File: src/rtl/sad_pkg.sv
// rtl/sad_pkg.sv - shared widths, scanner state encoding and SAD clear value
package sad_pkg;

    localparam int SAD_W_DEF   = 32;
    localparam int COORD_W_DEF = 8;

    localparam logic [SAD_W_DEF-1:0] SAD_MAX = '1;

    typedef enum logic [1:0] {
        IDLE = 2'd0,
        SCAN = 2'd1,
        DONE = 2'd2
    } scanState_t;

endpackage

File: src/rtl/sad_min_tracker.sv
// rtl/sad_min_tracker.sv - running minimum SAD with the raster position where it occurred
module sad_min_tracker
    import sad_pkg::*;
#(
    parameter int SAD_W   = SAD_W_DEF,
    parameter int COORD_W = COORD_W_DEF
) (
    input  logic               Clk,
    input  logic               Reset,
    input  logic               clear,
    input  logic               valid,
    input  logic [SAD_W-1:0]   sadIn,
    input  logic [COORD_W-1:0] x,
    input  logic [COORD_W-1:0] y,
    output logic [SAD_W-1:0]   minSad,
    output logic [COORD_W-1:0] minX,
    output logic [COORD_W-1:0] minY
);

    localparam logic [SAD_W-1:0] MIN_INIT = SAD_W'(SAD_MAX);

    // Strict compare: on a tie the earlier raster position is kept.
    always_ff @(posedge Clk or posedge Reset) begin
        if (Reset) begin
            minSad <= MIN_INIT;
            minX   <= '0;
            minY   <= '0;
        end else if (clear) begin
            minSad <= MIN_INIT;
            minX   <= '0;
            minY   <= '0;
        end else if (valid && (sadIn < minSad)) begin
            minSad <= sadIn;
            minX   <= x;
            minY   <= y;
        end
    end

endmodule

File: src/rtl/sad_window_scanner.sv
// rtl/sad_window_scanner.sv - raster scan of search-window positions tracking the minimum SAD
module sad_window_scanner
    import sad_pkg::*;
#(
    parameter int SAD_W   = SAD_W_DEF,
    parameter int COORD_W = COORD_W_DEF,
    parameter int CNT_W   = 16
) (
    input  logic               Clk,
    input  logic               Reset,
    input  logic               start,
    input  logic [COORD_W-1:0] frame_cols,
    input  logic [COORD_W-1:0] frame_rows,
    input  logic [COORD_W-1:0] win_cols,
    input  logic [COORD_W-1:0] win_rows,
    input  logic               sad_valid,
    input  logic [SAD_W-1:0]   sad_in,
    output logic [COORD_W-1:0] cur_x,
    output logic [COORD_W-1:0] cur_y,
    output logic               row_skip,
    output logic [SAD_W-1:0]   min_sad,
    output logic [COORD_W-1:0] min_x,
    output logic [COORD_W-1:0] min_y,
    output logic [CNT_W-1:0]   win_count,
    output logic               busy,
    output logic               done,
    output logic               cfg_err
);

    scanState_t         state, nextState;
    logic [COORD_W-1:0] xLast, yLast;
    logic               cfgBad, accept, atRowEnd, atLastRow;

    assign cfgBad = (frame_cols == '0) || (frame_rows == '0) ||
                    (win_cols == '0) || (win_rows == '0) ||
                    (win_cols > frame_cols) || (win_rows > frame_rows);

    // start takes priority, so a SAD arriving with it is dropped.
    assign accept    = (state == SCAN) && sad_valid && !start;
    assign atRowEnd  = (cur_x == xLast);
    assign atLastRow = (cur_y == yLast);

    always_ff @(posedge Clk or posedge Reset) begin
        if (Reset) begin
            state <= IDLE;
        end else begin
            state <= nextState;
        end
    end

    always_comb begin
        nextState = state;
        if (start) begin
            nextState = cfgBad ? DONE : SCAN;
        end else if (accept && atRowEnd && atLastRow) begin
            nextState = DONE;
        end
    end

    always_ff @(posedge Clk or posedge Reset) begin
        if (Reset) begin
            xLast     <= '0;
            yLast     <= '0;
            cur_x     <= '0;
            cur_y     <= '0;
            win_count <= '0;
            row_skip  <= 1'b0;
            cfg_err   <= 1'b0;
        end else if (start) begin
            xLast     <= frame_cols - win_cols;
            yLast     <= frame_rows - win_rows;
            cur_x     <= '0;
            cur_y     <= '0;
            win_count <= '0;
            row_skip  <= 1'b0;
            cfg_err   <= cfgBad;
        end else begin
            row_skip <= 1'b0;
            if (accept) begin
                if (win_count != '1) begin
                    win_count <= win_count + 1'b1;
                end
                // On the last window x/y hold so they still name it in DONE.
                if (!atRowEnd) begin
                    cur_x <= cur_x + 1'b1;
                end else if (!atLastRow) begin
                    cur_x    <= '0;
                    cur_y    <= cur_y + 1'b1;
                    row_skip <= 1'b1;
                end
            end
        end
    end

    sad_min_tracker #(
        .SAD_W   (SAD_W),
        .COORD_W (COORD_W)
    ) u_min_tracker (
        .Clk    (Clk),
        .Reset  (Reset),
        .clear  (start),
        .valid  (accept),
        .sadIn  (sad_in),
        .x      (cur_x),
        .y      (cur_y),
        .minSad (min_sad),
        .minX   (min_x),
        .minY   (min_y)
    );

    assign busy = (state == SCAN);
    assign done = (state == DONE);

endmodule

File: config.mk
export PLATFORM = ihp-sg13g2
export DESIGN_NAME = sad_window_scanner
export DESIGN_NICKNAME = d
export VERILOG_FILES = /design/src/rtl/sad_pkg.sv /design/src/rtl/sad_min_tracker.sv /design/src/rtl/sad_window_scanner.sv
export SDC_FILE = /design/constraint.sdc
export NUM_CORES = 1
export LEC_CHECK = 0
export BUFFER_PORTS_ARGS = -buffer_cell sg13g2_buf_2
export CAP_MARGIN = 20
export CORE_ASPECT_RATIO = 1.2
export CORE_MARGIN = 25
export CORE_UTILIZATION = 60
export DETAILED_ROUTE_END_ITERATION = 8
export PLACE_DENSITY = 0.95
export SETUP_SLACK_MARGIN = 0.05
export SKIP_CTS_REPAIR_TIMING = 1
export SYNTH_ARGS = -nofsm -noshare
export SYNTH_HDL_FRONTEND = slang
export SYNTH_SLANG_ARGS = --single-unit
File: constraint.sdc
create_clock -name Clk -period 6.4 [get_ports Clk]
set_input_delay 0.64 -clock Clk [delete_from_list [all_inputs] [get_ports Clk]]
set_output_delay 0.64 -clock Clk [all_outputs]
set_load 0.05 [all_outputs]
=== After elaboration in Yosys (flattened, before gate mapping) ===
Index checks and enable logic that the tools add are counted.

* Mux-type cells: 24
* Divide/modulo/power cells: 0
* Eq/ne operators: 7
* $add $sub $neg: 5
* $lt $le $gt $ge: 3
* Reductions and logical operators: 23
* Shifts and indexed selects: 0
* Multiply operators: 0
* Bitwise gates (word level): 0

{| class="wikitable"
|+ Operators with widths
! operator !! count
|-
| 8-bit 2-to-1 mux || 12
|-
| 32-bit 2-to-1 mux || 2
|-
| 16-bit 2-to-1 mux || 3
|-
| 8-bit zero test || 4
|-
| 32-bit less-than comparator || 1
|-
| 16-bit by 1-bit adder with 16-bit output, second input constant || 1
|-
| 8-bit by 1-bit adder with 8-bit output, second input constant || 2
|-
| 8-bit == test || 2
|-
| 8-bit > comparator || 2
|-
| 16-bit != test, second input constant || 1
|-
| 8-bit subtractor || 2
|-
| 2-bit nonzero test || 5
|-
| 2-bit 2-to-1 mux || 3
|-
| 1-bit logical AND || 5
|-
| 1-bit logical OR || 5
|-
| 1-bit 2-to-1 mux || 4
|-
| 2-bit AND reduction || 2
|-
| 3-bit != test, second input constant || 1
|-
| 3-bit AND reduction || 1
|-
| 2-bit by 1-bit == test with 1-bit output, second input constant || 1
|-
| 2-bit == test, second input constant || 1
|-
| 2-bit != test, second input constant || 1
|-
| 1-bit zero test || 1
|}

* Bits in read-only memories: 0
* Register bits after elaboration: 100
* Bits in writable memories: 0
* Bits in latches: 0
* Word-level logic and storage cells: 73
* Output and inout bits: 84
* Memories: 0

=== Depth between registers and ports, before layout ===
Gate-level depths: netlist of the first run.

* Depth after elaboration: 8
* Depth in mapped cells: 10
* Mapped depth without buffers: 7

=== Hierarchy ===
A second synthesis of the first run with hierarchy kept.

* Cell total of the unflattened synthesis: 689
* Area, all modules: 11004.0 um^2

{| class="wikitable"
|+ By module, submodules not included
! module !! instances !! cells an instance !! area each (um^2) !! sequential area each (um^2)
|-
| sad_window_scanner || 1 || 347 || 5602.8 || 2547.4
|-
| sad_min_tracker || 1 || 342 || 5401.2 || 2351.5
|}

=== Worst setup path before layout of the first run ===
No wires, ideal clock.

* Path type: input port to flip-flop
* Start: input sad_in[28]
* End: register u_min_tracker.minSad[11]
* Setup time: 122 ps
* Slack: 4621 ps
* Required time: 6278 ps
* Arrival time: 1657 ps
* Path buffers: 3
* Stages on the path: 10
* Path through: and2_2 > nor4_2 > nand4_1 > nor3_1 > o21ai_1 > nand3b_1 > buf_8 > buf_16 > buf_16 > mux2_1

* Cells in the longest elaborated chain, start to end: 3

{| class="wikitable"
|+ Ends and longest elaborated chain
! item !! line !! RTL
|-
| start, declared || sad_window_scanner.sv:17 || <nowiki>input logic [SAD_W-1:0] sad_in,</nowiki>
|-
| 32-bit less-than comparator || sad_min_tracker.sv:32 || <nowiki>end else if (valid && (sadIn < minSad)) begin</nowiki>
|-
| 1-bit logical AND || sad_min_tracker.sv:32 ||
|-
| 2-bit nonzero test (no line) || n/a ||
|-
| end signal, assigned || sad_min_tracker.sv:33 || <nowiki>minSad <= sadIn;</nowiki>
|-
| end, declared || sad_min_tracker.sv:15 || <nowiki>output logic [SAD_W-1:0] minSad,</nowiki>
|}

No other way between the ends.
A chain may end at the register's enable or synchronous reset.

=== Final worst setup path of the first run ===
* Start: input sad_in[28]
* End: register u_min_tracker.minY[2]

* Cells in the longest elaborated chain, start to end: 3

{| class="wikitable"
|+ Ends and longest elaborated chain
! item !! line !! RTL
|-
| 32-bit less-than comparator || sad_min_tracker.sv:32 ||
|-
| 1-bit logical AND || sad_min_tracker.sv:32 ||
|-
| 2-bit nonzero test (no line) || n/a ||
|-
| end signal, assigned || sad_min_tracker.sv:35 || <nowiki>minY <= y;</nowiki>
|-
| end, declared || sad_min_tracker.sv:17 || <nowiki>output logic [COORD_W-1:0] minY</nowiki>
|}

No other way between the ends.

==> results.yml, run 1 <==
status:
  outcome: "complete, but fails checks"
  violations: "fanout limit"
grt:
  grt-ovfl-total: 0
  track_usage_pct: 9.04
  antenna_found_initial: 0
  grt_pass1_vias: 5356
  grt_pass1_wl_um: 36100
  grt_max_degree: 17
pwr:
  ir_worst_vdd_v: 0.00259
  p_per_area_mw_per_mm2: 120
  p_leak_uw: 0.405
worst_setup_path:
  end_kind: "flip-flop"
  cp-start-kind: "input port"
  path_max_fanout: 8
  cp_slowest_cell: "buf_1"
  reg2regPathDepth: 11
  cpPeakStageDelay_ns: 0.24
  crit_required_ns: 6.57
  cp_cell_sequence: "buf_2, and2_2, nor4_2, nand4_1, a21oi_1, a221oi_1, nand3b_1, buf_1, buf_1, buf_1, buf_1, mux2_1"
  critPathKind: "input port to flip-flop"
  cpMostUsedCell: "buf_1"
  arrival_ns: 2.71
timing:
  slew_viol_final: 0
  slew_headroom_pct: 85.1
  fin_crit_ns: 2.53
  fin_ws_ns: 3.87
  tns_ns: 0
  setup_viol: 0
  hold_violations: 0
  timing.final.crit_share_pct: 39.6
  drv_fanout: 1
  skew_ns: 0.00701
  rsz0062_at_grt: "false"
  fmax_mhz: 395
  worstMarginPinSlew_ns: 0.374
yosys:
  yosysUniqueCellTypes: 37
  synth.ff_latch_count: 100
  netlist_instances: 708
  yosys_warnings: 1
  syn_area_per_cell_um2: 15.8
  synth_area_mm2: 0.0112
  seq_area_frac_synth_pct: 43.9
  synth.net_count: 776
final_layout:
  drive_above_1_share_pct: 20.4
  diodes: 0
  syn_to_final_growth_pct: 18.7
  nets: 958
  fin_util_pct: 72.6
detailed_routing:
  wire_per_inst_um: 26.2
  vias_per_cell: 5.99
  drt-metal2-wl_um: 12600
  drt_pass1_iterations: 4
  drc: 0
  drt_iter0_markers: 314
  metal4WireLength_um: 807
  vias: 5388
  ant_nets: 0
  wl_um: 23600
  wl_metal3_um: 10200
min_path:
  hp-class: "flip-flop to flip-flop"
  holdPathStages: 2
die:
  num_io_pins: 152
  initial_utilization_pct: 61.2
  coreArea_mm2: 0.0183
  n_tap_cell: 0
  die-area_mm2: 0.0348
  rows: 39
  die_w_um: 175
  fp.dieH_um: 199
clock_tree:
  cts_tree: "built"
  clock-root-buffer: "buf_8"
  cts_inserted_buffers: 17
  cts.clk_slew.worst_paths_ns: 0.03
  clk_latency_ns: 0.30
  clockBufferDepth: 2
  cts-htree-levels: 4
  clkSinkCount: 100
placement:
  dpl.hpwl_um: 19300
  pre_cts_ws_ns: 3.60
  place.gp.congestion: 0.602
  port_buffers: 151
run:
  max_cap_viol_count: 0
-- worst max-delay path, delay by kind of cell --
kind | cells | cell delay [ns]
buf+inv | 5 | 0.99
simple gates | 4 | 0.66
compound gates | 2 | 0.20
mux | 1 | 0.20
-- metal layers --
layer   global-route usage [%]  part of all wire (%)  vias up
Metal1                       -                     -     2801
Metal2                    22.9                    53     2419
Metal3                    14.0                    43      168
Metal4                   0.298                   3.4        0
Metal5                       0                     0        -
-- cell type report --
type | count | area, um^2
Multi-Input combinational cell | 497 | 5430
Fill cell | 804 | 5000
Timing Repair Buffer | 192 | 1670
Inverter | 82 | 448
Clock buffer | 17 | 749
Sequential cell | 100 | 4900
Clock inverter | 12 | 65.3
-- final timing paths --
check | slack, ns | from | to
min in group asynchronous | 0.61 | Reset | win_count[1]$_DFFE_PP0P_
min | 0.30 | xLast[3]$_DFFE_PP0P_ | xLast[3]$_DFFE_PP0P_
min reg2reg | 0.30 | xLast[3]$_DFFE_PP0P_ | xLast[3]$_DFFE_PP0P_
max | 3.87 | sad_in[28] | u_min_tracker.minY[2]$_DFFE_PP0P_
max in group asynchronous | 4.88 | Reset | u_min_tracker.minX[1]$_DFFE_PP0P_
max reg2reg | 4.09 | u_min_tracker.minSad[17]$_DFFE_PP1P_ | u_min_tracker.minY[2]$_DFFE_PP0P_
-- cells in the final DEF, fill, tap and decap left out, types with 17 or more instances in the layout --
master and n:
o21ai_1 35, mux2_1 54, a21oi_1 22, nor2_1 94, xnor2_1 43, buf_2 151
nand2_1 40, nor3_1 17, buf_1 41, nand2b_1 18, dfrbpq_1 100, inv_1 93
nand3_1 17, xor2_1 24, nor2b_1 27
-- sequential cells by signal (all words and copies together) (netlist names) --
signal,count
xLast,8
yLast,8
win_count,16
u_min_tracker.minX,8
u_min_tracker.minSad,32
state,2
u_min_tracker.minY,8
cur_y,8
cur_x,8
row_skip,1
cfg_err,1
-- cells in the mapped netlist --
library cell | n | area (um^2)
and3_1 | 3 | 38.1
mux2_1 | 54 | 980
buf_8 | 3 | 70.8
and2_2 | 1 | 10.9
nor2b_2 | 2 | 25.4
buf_2 | 4 | 36.3
buf_4 | 2 | 29.0
a21oi_1 | 22 | 200
o21ai_1 | 35 | 318
nor3_2 | 1 | 16.3
nor4_1 | 11 | 120
dfrbpq_1 | 100 | 4900
nor2b_1 | 27 | 245
buf_1 | 17 | 123
or2_1 | 9 | 81.6
a21o_1 | 8 | 102
nand2b_1 | 18 | 163
nand4_1 | 11 | 120
a221oi_1 | 7 | 102
nor4_2 | 6 | 131
a21oi_2 | 2 | 29.0
xnor2_1 | 43 | 624
nand3_1 | 17 | 154
and4_1 | 5 | 72.6
nor3_1 | 17 | 154
and2_1 | 14 | 127
inv_2 | 1 | 7.26
nand2_1 | 40 | 290
nand2_2 | 2 | 21.8
inv_1 | 81 | 441
nand3b_1 | 4 | 50.8
buf_16 | 3 | 136
a22oi_1 | 16 | 174
xor2_1 | 24 | 348
nor2_1 | 94 | 682
nor2_2 | 1 | 10.9
or3_1 | 3 | 38.1
-- metrics by stage --
stage                     std cells  cell area [um^2]  hold slack [ns]  power, uW
after global routing            900             13300            0.325       1640
after CTS                       900             13300            0.303       1600
after floorplan                 708             11200            0.276        991
after detailed placement        871             12400            0.292       1040
after global placement          871             12400            0.287       1030
final                           900             13300            0.303       1600
-- where the power goes --
| group | internal, uW | switching (uW) |
|---|---|---|
| sequential | 875 | 13.1 |
| clock | 379 | 186 |
| combinational | 59.0 | 83.6 |
| total | 1310 | 282 |
-- cell families after synthesis --
kind of cell	share of synthesized area [%]
muxes	8.77
and+or+nand+nor	22.9
buffers and inverters	7.55
AOI/OAI and AO/OA	8.26
xor gates and xnor gates	8.71
DFF	43.9
Note: power is estimated with default switching activity, not from simulation.
==> inputs of run 2 (changes only) <==
Settings changed: CORE_UTILIZATION 60 to 50, PLACE_DENSITY 0.95 to 0.89.
Clock period 6.4 ns to 2.2 ns, I/O delays scaled along.
==> run 2 against run 1 <==
  * The run still ends with fanout limit unresolved
  * Via count shrank 2.2%
  * Register-to-register slack lost 3.6 ns
  * Clock power grew to 2.9 times the previous value
  * Clock skew grew 0.00059 ns
  * Routed wire length shrank 0.35%
  * Hold slack lost 0.15 ns
  * Clock-buffer cell count is the same
  * Sequential share of layout area shrank 0.081 points
  * First-iteration DRC count shrank 25%
  * Total power grew to 2.9 times the previous value
  * Worst setup slack lost 3.4 ns
  * Largest power group unchanged
  * Highest routed layer is now Metal5
==> results.yml, run 2 (synthesized netlist as in run 1, its figures left out) <==
status:
  outcome: "complete, but fails checks"
  violations: "fanout limit"
worst_setup_path:
  cp_cell_sequence: "a22oi_1, o21ai_1, a221oi_1, nor3_1, a221oi_1, nand3b_1, buf_2, buf_2, mux2_1"
  reg2reg_to: "u_min_tracker.minX[6]$_DFFE_PP0P_"
  critPathLaunch: "u_min_tracker.minSad[24]$_DFFE_PP1P_"
  timing.reg2reg.setup_slack_ns: 0.50
  path_max_fanout: 8
  arrival_ns: 1.88
  end_kind: "flip-flop"
  reg2regPathDepth: 9
  critPathKind: "flip-flop to flip-flop"
  crit_required_ns: 2.37
  cp-start-kind: "flip-flop"
  reg2reg_from: "u_min_tracker.minSad[24]$_DFFE_PP1P_"
  cpPeakStageDelay_ns: 0.30
  cp_slowest_cell: "nand3b_1"
clock_tree:
  clkSinkCount: 100
  clock-root-buffer: "buf_8"
  cts_inserted_buffers: 17
  cts-htree-levels: 4
  cts_tree: "built"
  clk_latency_ns: 0.30
  cts.clk_slew.worst_paths_ns: 0.03
  clockBufferDepth: 2
pwr:
  clockPowerShare_pct: 35.4
  power_uw: 4630
  ir_worst_vdd_v: 0.0113
  seqPwrFrac_pct: 55.8
  pwr-share-comb_pct: 8.9
  intPower_uw: 3820
  p_per_area_mw_per_mm2: 348
  switchingPower_uw: 807
  p_leak_uw: 0.601
  switching_share_pct: 17.4
die:
  coreArea_mm2: 0.0216
  num_io_pins: 152
  n_tap_cell: 0
  rows: 42
  fp.dieH_um: 214
  initial_utilization_pct: 51.8
  die-area_mm2: 0.0399
  die_w_um: 186
final_layout:
  mostFrequentLayoutCell: "buf_2"
  regMostFlops: "u_min_tracker.minSad"
  syn_to_final_growth_pct: 18.9
  drive_above_1_share_pct: 20.8
  fin_util_pct: 61.6
  final_cell_mix: "buf_2, dfrbpq_1, nor2_1"
  nets: 961
  largest_reg_flops: 32
  fin_area_mm2: 0.0133
  reg_top3: "u_min_tracker.minSad (32), win_count (16)"
  diodes: 0
min_path:
  holdPathStages: 3
  hp-class: "input port to flip-flop"
  hold_start: "sad_in[1]"
  hold_end: "u_min_tracker.minSad[1]$_DFFE_PP1P_"
timing:
  fmax_mhz: 587
  worstMarginPinSlew_ns: 0.305
  timing.final.crit_share_pct: 77.4
  skew_ns: 0.00760
  tns_ns: 0
  fin_crit_ns: 1.70
  slew_headroom_pct: 87.8
  slew_viol_final: 0
  fin_ws_ns: 0.497
  setup_viol: 0
  rsz0062_at_grt: "false"
  drv_fanout: 1
  hold_violations: 0
detailed_routing:
  wire_per_inst_um: 26.0
  drc: 0
  drt_pass1_iterations: 4
  vias: 5272
  vias_per_cell: 5.84
  drt_iter0_markers: 237
  ant_nets: 0
  wl_um: 23500
placement:
  dpl_cell_area_mm2: 0.0125
  port_buffers: 151
  place.gp.congestion: 0.568
  pre_cts_ws_ns: 0.432
  dpl.hpwl_um: 19600
grt:
  antenna_found_initial: 0
  grt_pass1_wl_um: 35800
  grt_pass1_vias: 5307
  track_usage_pct: 7.90
  grt_max_degree: 17
  grt-ovfl-total: 0
run:
  max_cap_viol_count: 0
-- run 2: cell types whose count changed in the layout (fill, tap and decap cells not counted), sizes merged --
cell,before,now
buf,209,212
-- run 2: final cells by class --
class | instances | area [um^2]
timing repair buffer | 195 | 1700
sequential | 100 | 4900
clock inverter | 12 | 65.3
clock buffer | 17 | 749
fill | 1102 | 8280
multi-input combinational | 497 | 5430
inverter | 82 | 448
-- run 2: layer usage --
layer	routed length (um)	GRT usage, %	part of all wire [%]	vias up
Metal2	12700	20.4	54	2352
Metal4	955	0.705	4.1	2
Metal5	5	0	0.021	-
Metal1	-	-	-	2796
Metal3	9870	11.5	42	122
-- run 2: stage by stage --
step,std cells,hold WS [ns]
after floorplan,708,0.276
after global placement,874,0.288
after detailed placement,874,0.288
after CTS,903,0.135
after global routing,903,0.127
final,903,0.154
-- run 2: worst max path at each step --
stage,to
after global placement,u_min_tracker.minX[1]$_DFFE_PP0P_
final,u_min_tracker.minX[6]$_DFFE_PP0P_
after floorplan,cfg_err$_DFFE_PP0P_
after global routing,u_min_tracker.minX[6]$_DFFE_PP0P_
after CTS,u_min_tracker.minX[6]$_DFFE_PP0P_
after detailed placement,u_min_tracker.minX[6]$_DFFE_PP0P_
-- run 2: power by group through the flow --
stage	combinational (uW)	sequential, uW	clock (uW)
after floorplan	267	2620	0
after global placement	398	2600	0
after detailed placement	408	2600	0
after CTS	410	2580	1670
after global routing	450	2590	1740
final	410	2580	1640
-- run 2: worst max-delay path: cells and delay by family, from the launching register on --
kind	cells	cell delay [ns]
multiplexers	1	0.16
flip-flops	1	0.21
buffers and inverters	2	0.33
AO/OA/AOI/OAI	4	0.49
AND/OR/NAND/NOR	2	0.39
==> inputs of run 3 (changes only) <==
Settings changed: CORE_UTILIZATION 50 to 56, PLACE_DENSITY 0.89 to 0.94.
Clock period 2.2 ns to 1.6 ns, I/O delays scaled along.
==> run 3 against run 2 <==
  * The flow still finishes with violations (fanout limit)
  * Worst setup slack lost 0.40 ns
  * Sequential share of layout area shrank 0.74 points
  * Die area shrank 8.1%
  * Critical path depth grew 1
  * Design area grew 2.2%
  * Combinational power grew 43%
  * First-iteration DRC count grew 64%
  * Sequential power grew 38%
  * Clock skew shrank 0.0019 ns
  * Utilization grew 8.4 points
  * Total power grew 38%
  * Register-to-register slack lost 0.40 ns
==> results.yml, run 3 (synthesized netlist as in run 1, its figures left out) <==
clock_tree:
  cts_inserted_buffers: 17
  cts-htree-levels: 4
  cts.clk_slew.worst_paths_ns: 0.03
  clock-root-buffer: "buf_8"
  clk_latency_ns: 0.30
  cts_tree: "built"
  clockBufferDepth: 2
  clkSinkCount: 100
detailed_routing:
  vias: 5447
  wire_per_inst_um: 26.5
  ant_nets: 0
  vias_per_cell: 5.95
  drt_pass1_iterations: 4
  wl_um: 24300
  drc: 0
  drt_iter0_markers: 388
timing:
  fin_crit_ns: 1.50
  timing.final.crit_share_pct: 93.8
  slew_headroom_pct: 87.9
  fmax_mhz: 666
  setup_viol: 0
  hold_slack_ns: 0.0467
  rsz0062_at_grt: "true"
  skew_ns: 0.00574
  fin_ws_ns: 0.0990
  drv_fanout: 1
  slew_viol_final: 0
  hold_violations: 0
  worstMarginPinSlew_ns: 0.303
final_layout:
  mostFrequentLayoutCell: "buf_2"
  largest_reg_flops: 32
  reg_top3: "u_min_tracker.minSad (32), win_count (16)"
  regMostFlops: "u_min_tracker.minSad"
  drive_above_1_share_pct: 21.8
  diodes: 0
  final_cell_mix: "buf_2, dfrbpq_1, nor2_1"
  fin_util_pct: 70.0
  syn_to_final_growth_pct: 21.5
  nets: 974
  finalNonFillerCells: 916
  fill_cells: 886
placement:
  pre_cts_ws_ns: 0.0527
  place.gp.congestion: 0.602
  port_buffers: 151
  dpl.hpwl_um: 19900
  place_inst: 882
worst_setup_path:
  critPathKind: "flip-flop to flip-flop"
  end_kind: "flip-flop"
  cp_slowest_cell: "dfrbpq_2"
  cpMostUsedCell: "buf_4"
  cpPeakStageDelay_ns: 0.19
  cp_cell_sequence: "a22oi_1, and4_1, nand4_1, nor3_1, o21ai_1, nand3b_1, buf_4, buf_8, buf_4, mux2_1"
  cp-start-kind: "flip-flop"
  crit_required_ns: 1.78
  arrival_ns: 1.68
  cp_top_family: "simple AND/OR/NAND/NOR gates"
  path_max_fanout: 5
  reg2regPathDepth: 10
  worstPathBufferInverterCount: 3
  path_depth: 10
die:
  initial_utilization_pct: 57.6
  rows: 40
  n_tap_cell: 0
  fp.dieH_um: 205
  die-area_mm2: 0.0366
  coreArea_mm2: 0.0194
  die_w_um: 179
  num_io_pins: 152
grt:
  antenna_found_initial: 0
  grt_max_degree: 17
  track_usage_pct: 8.71
  grt-ovfl-total: 0
  grt_pass1_wl_um: 36200
  grt_pass1_vias: 5253
min_path:
  hp-class: "input port to flip-flop"
  holdPathStages: 2
pwr:
  ir_worst_vdd_v: 0.00431
  p_per_area_mw_per_mm2: 471
  p_leak_uw: 0.461
run:
  max_cap_viol_count: 0
status:
  outcome: "complete, but fails checks"
  violations: "fanout limit"
==> run 3: routing by layer <==
layer | vias to the layer above | wire length (um) | track usage (%)
Metal1 | 2847 | - | -
Metal2 | 2423 | 13200 | 22.9
Metal3 | 175 | 10200 | 12.7
Metal4 | 2 | 938 | 0.269
Metal5 | - | 3 | 0
==> run 3: final timing paths <==
| path | slack [ns] | endpoint | startpoint |
|---|---|---|---|
| max | 0.1 | u_min_tracker.minSad[24]$_DFFE_PP1P_ | u_min_tracker.minSad[21]$_DFFE_PP1P_ |
| max reg2reg | 0.1 | u_min_tracker.minSad[24]$_DFFE_PP1P_ | u_min_tracker.minSad[21]$_DFFE_PP1P_ |
| min reg2reg | 0.30 | yLast[3]$_DFFE_PP0P_ | yLast[3]$_DFFE_PP0P_ |
| min in group asynchronous | 0.27 | u_min_tracker.minX[3]$_DFFE_PP0P_ | Reset |
| min | 0.05 | cur_y[0]$_DFFE_PP0P_ | start |
| max in group asynchronous | 0.99 | win_count[14]$_DFFE_PP0P_ | Reset |
==> run 3: layout make-up <==
type	instances	area, um^2	share of cell area (%)
clock inverter	12	65.3	0.481
clock buffer	17	749	5.52
inverter	82	450	3.32
multi-input combinational	497	5440	40.1
timing repair buffer	208	1970	14.5
sequential	100	4900	36.1
==> run 3: report_power, final <==
| group | internal [uW] | total (uW) | switching, uW |
|---|---|---|---|
| Clock | 1520 | 2260 | 739 |
| Sequential | 3500 | 3550 | 47.5 |
| Combinational | 246 | 585 | 339 |
| Total | 5260 | 6390 | 1130 |
==> run 3: metrics by stage <==
stage	total power [uW]	area, um^2	setup TNS [ns]
detailed placement	4150	12600	0
finish	6390	13600	0
floorplan	3960	11200	0
global placement	4130	12600	0
CTS	6420	13500	0
global route	6570	13600	-0.146
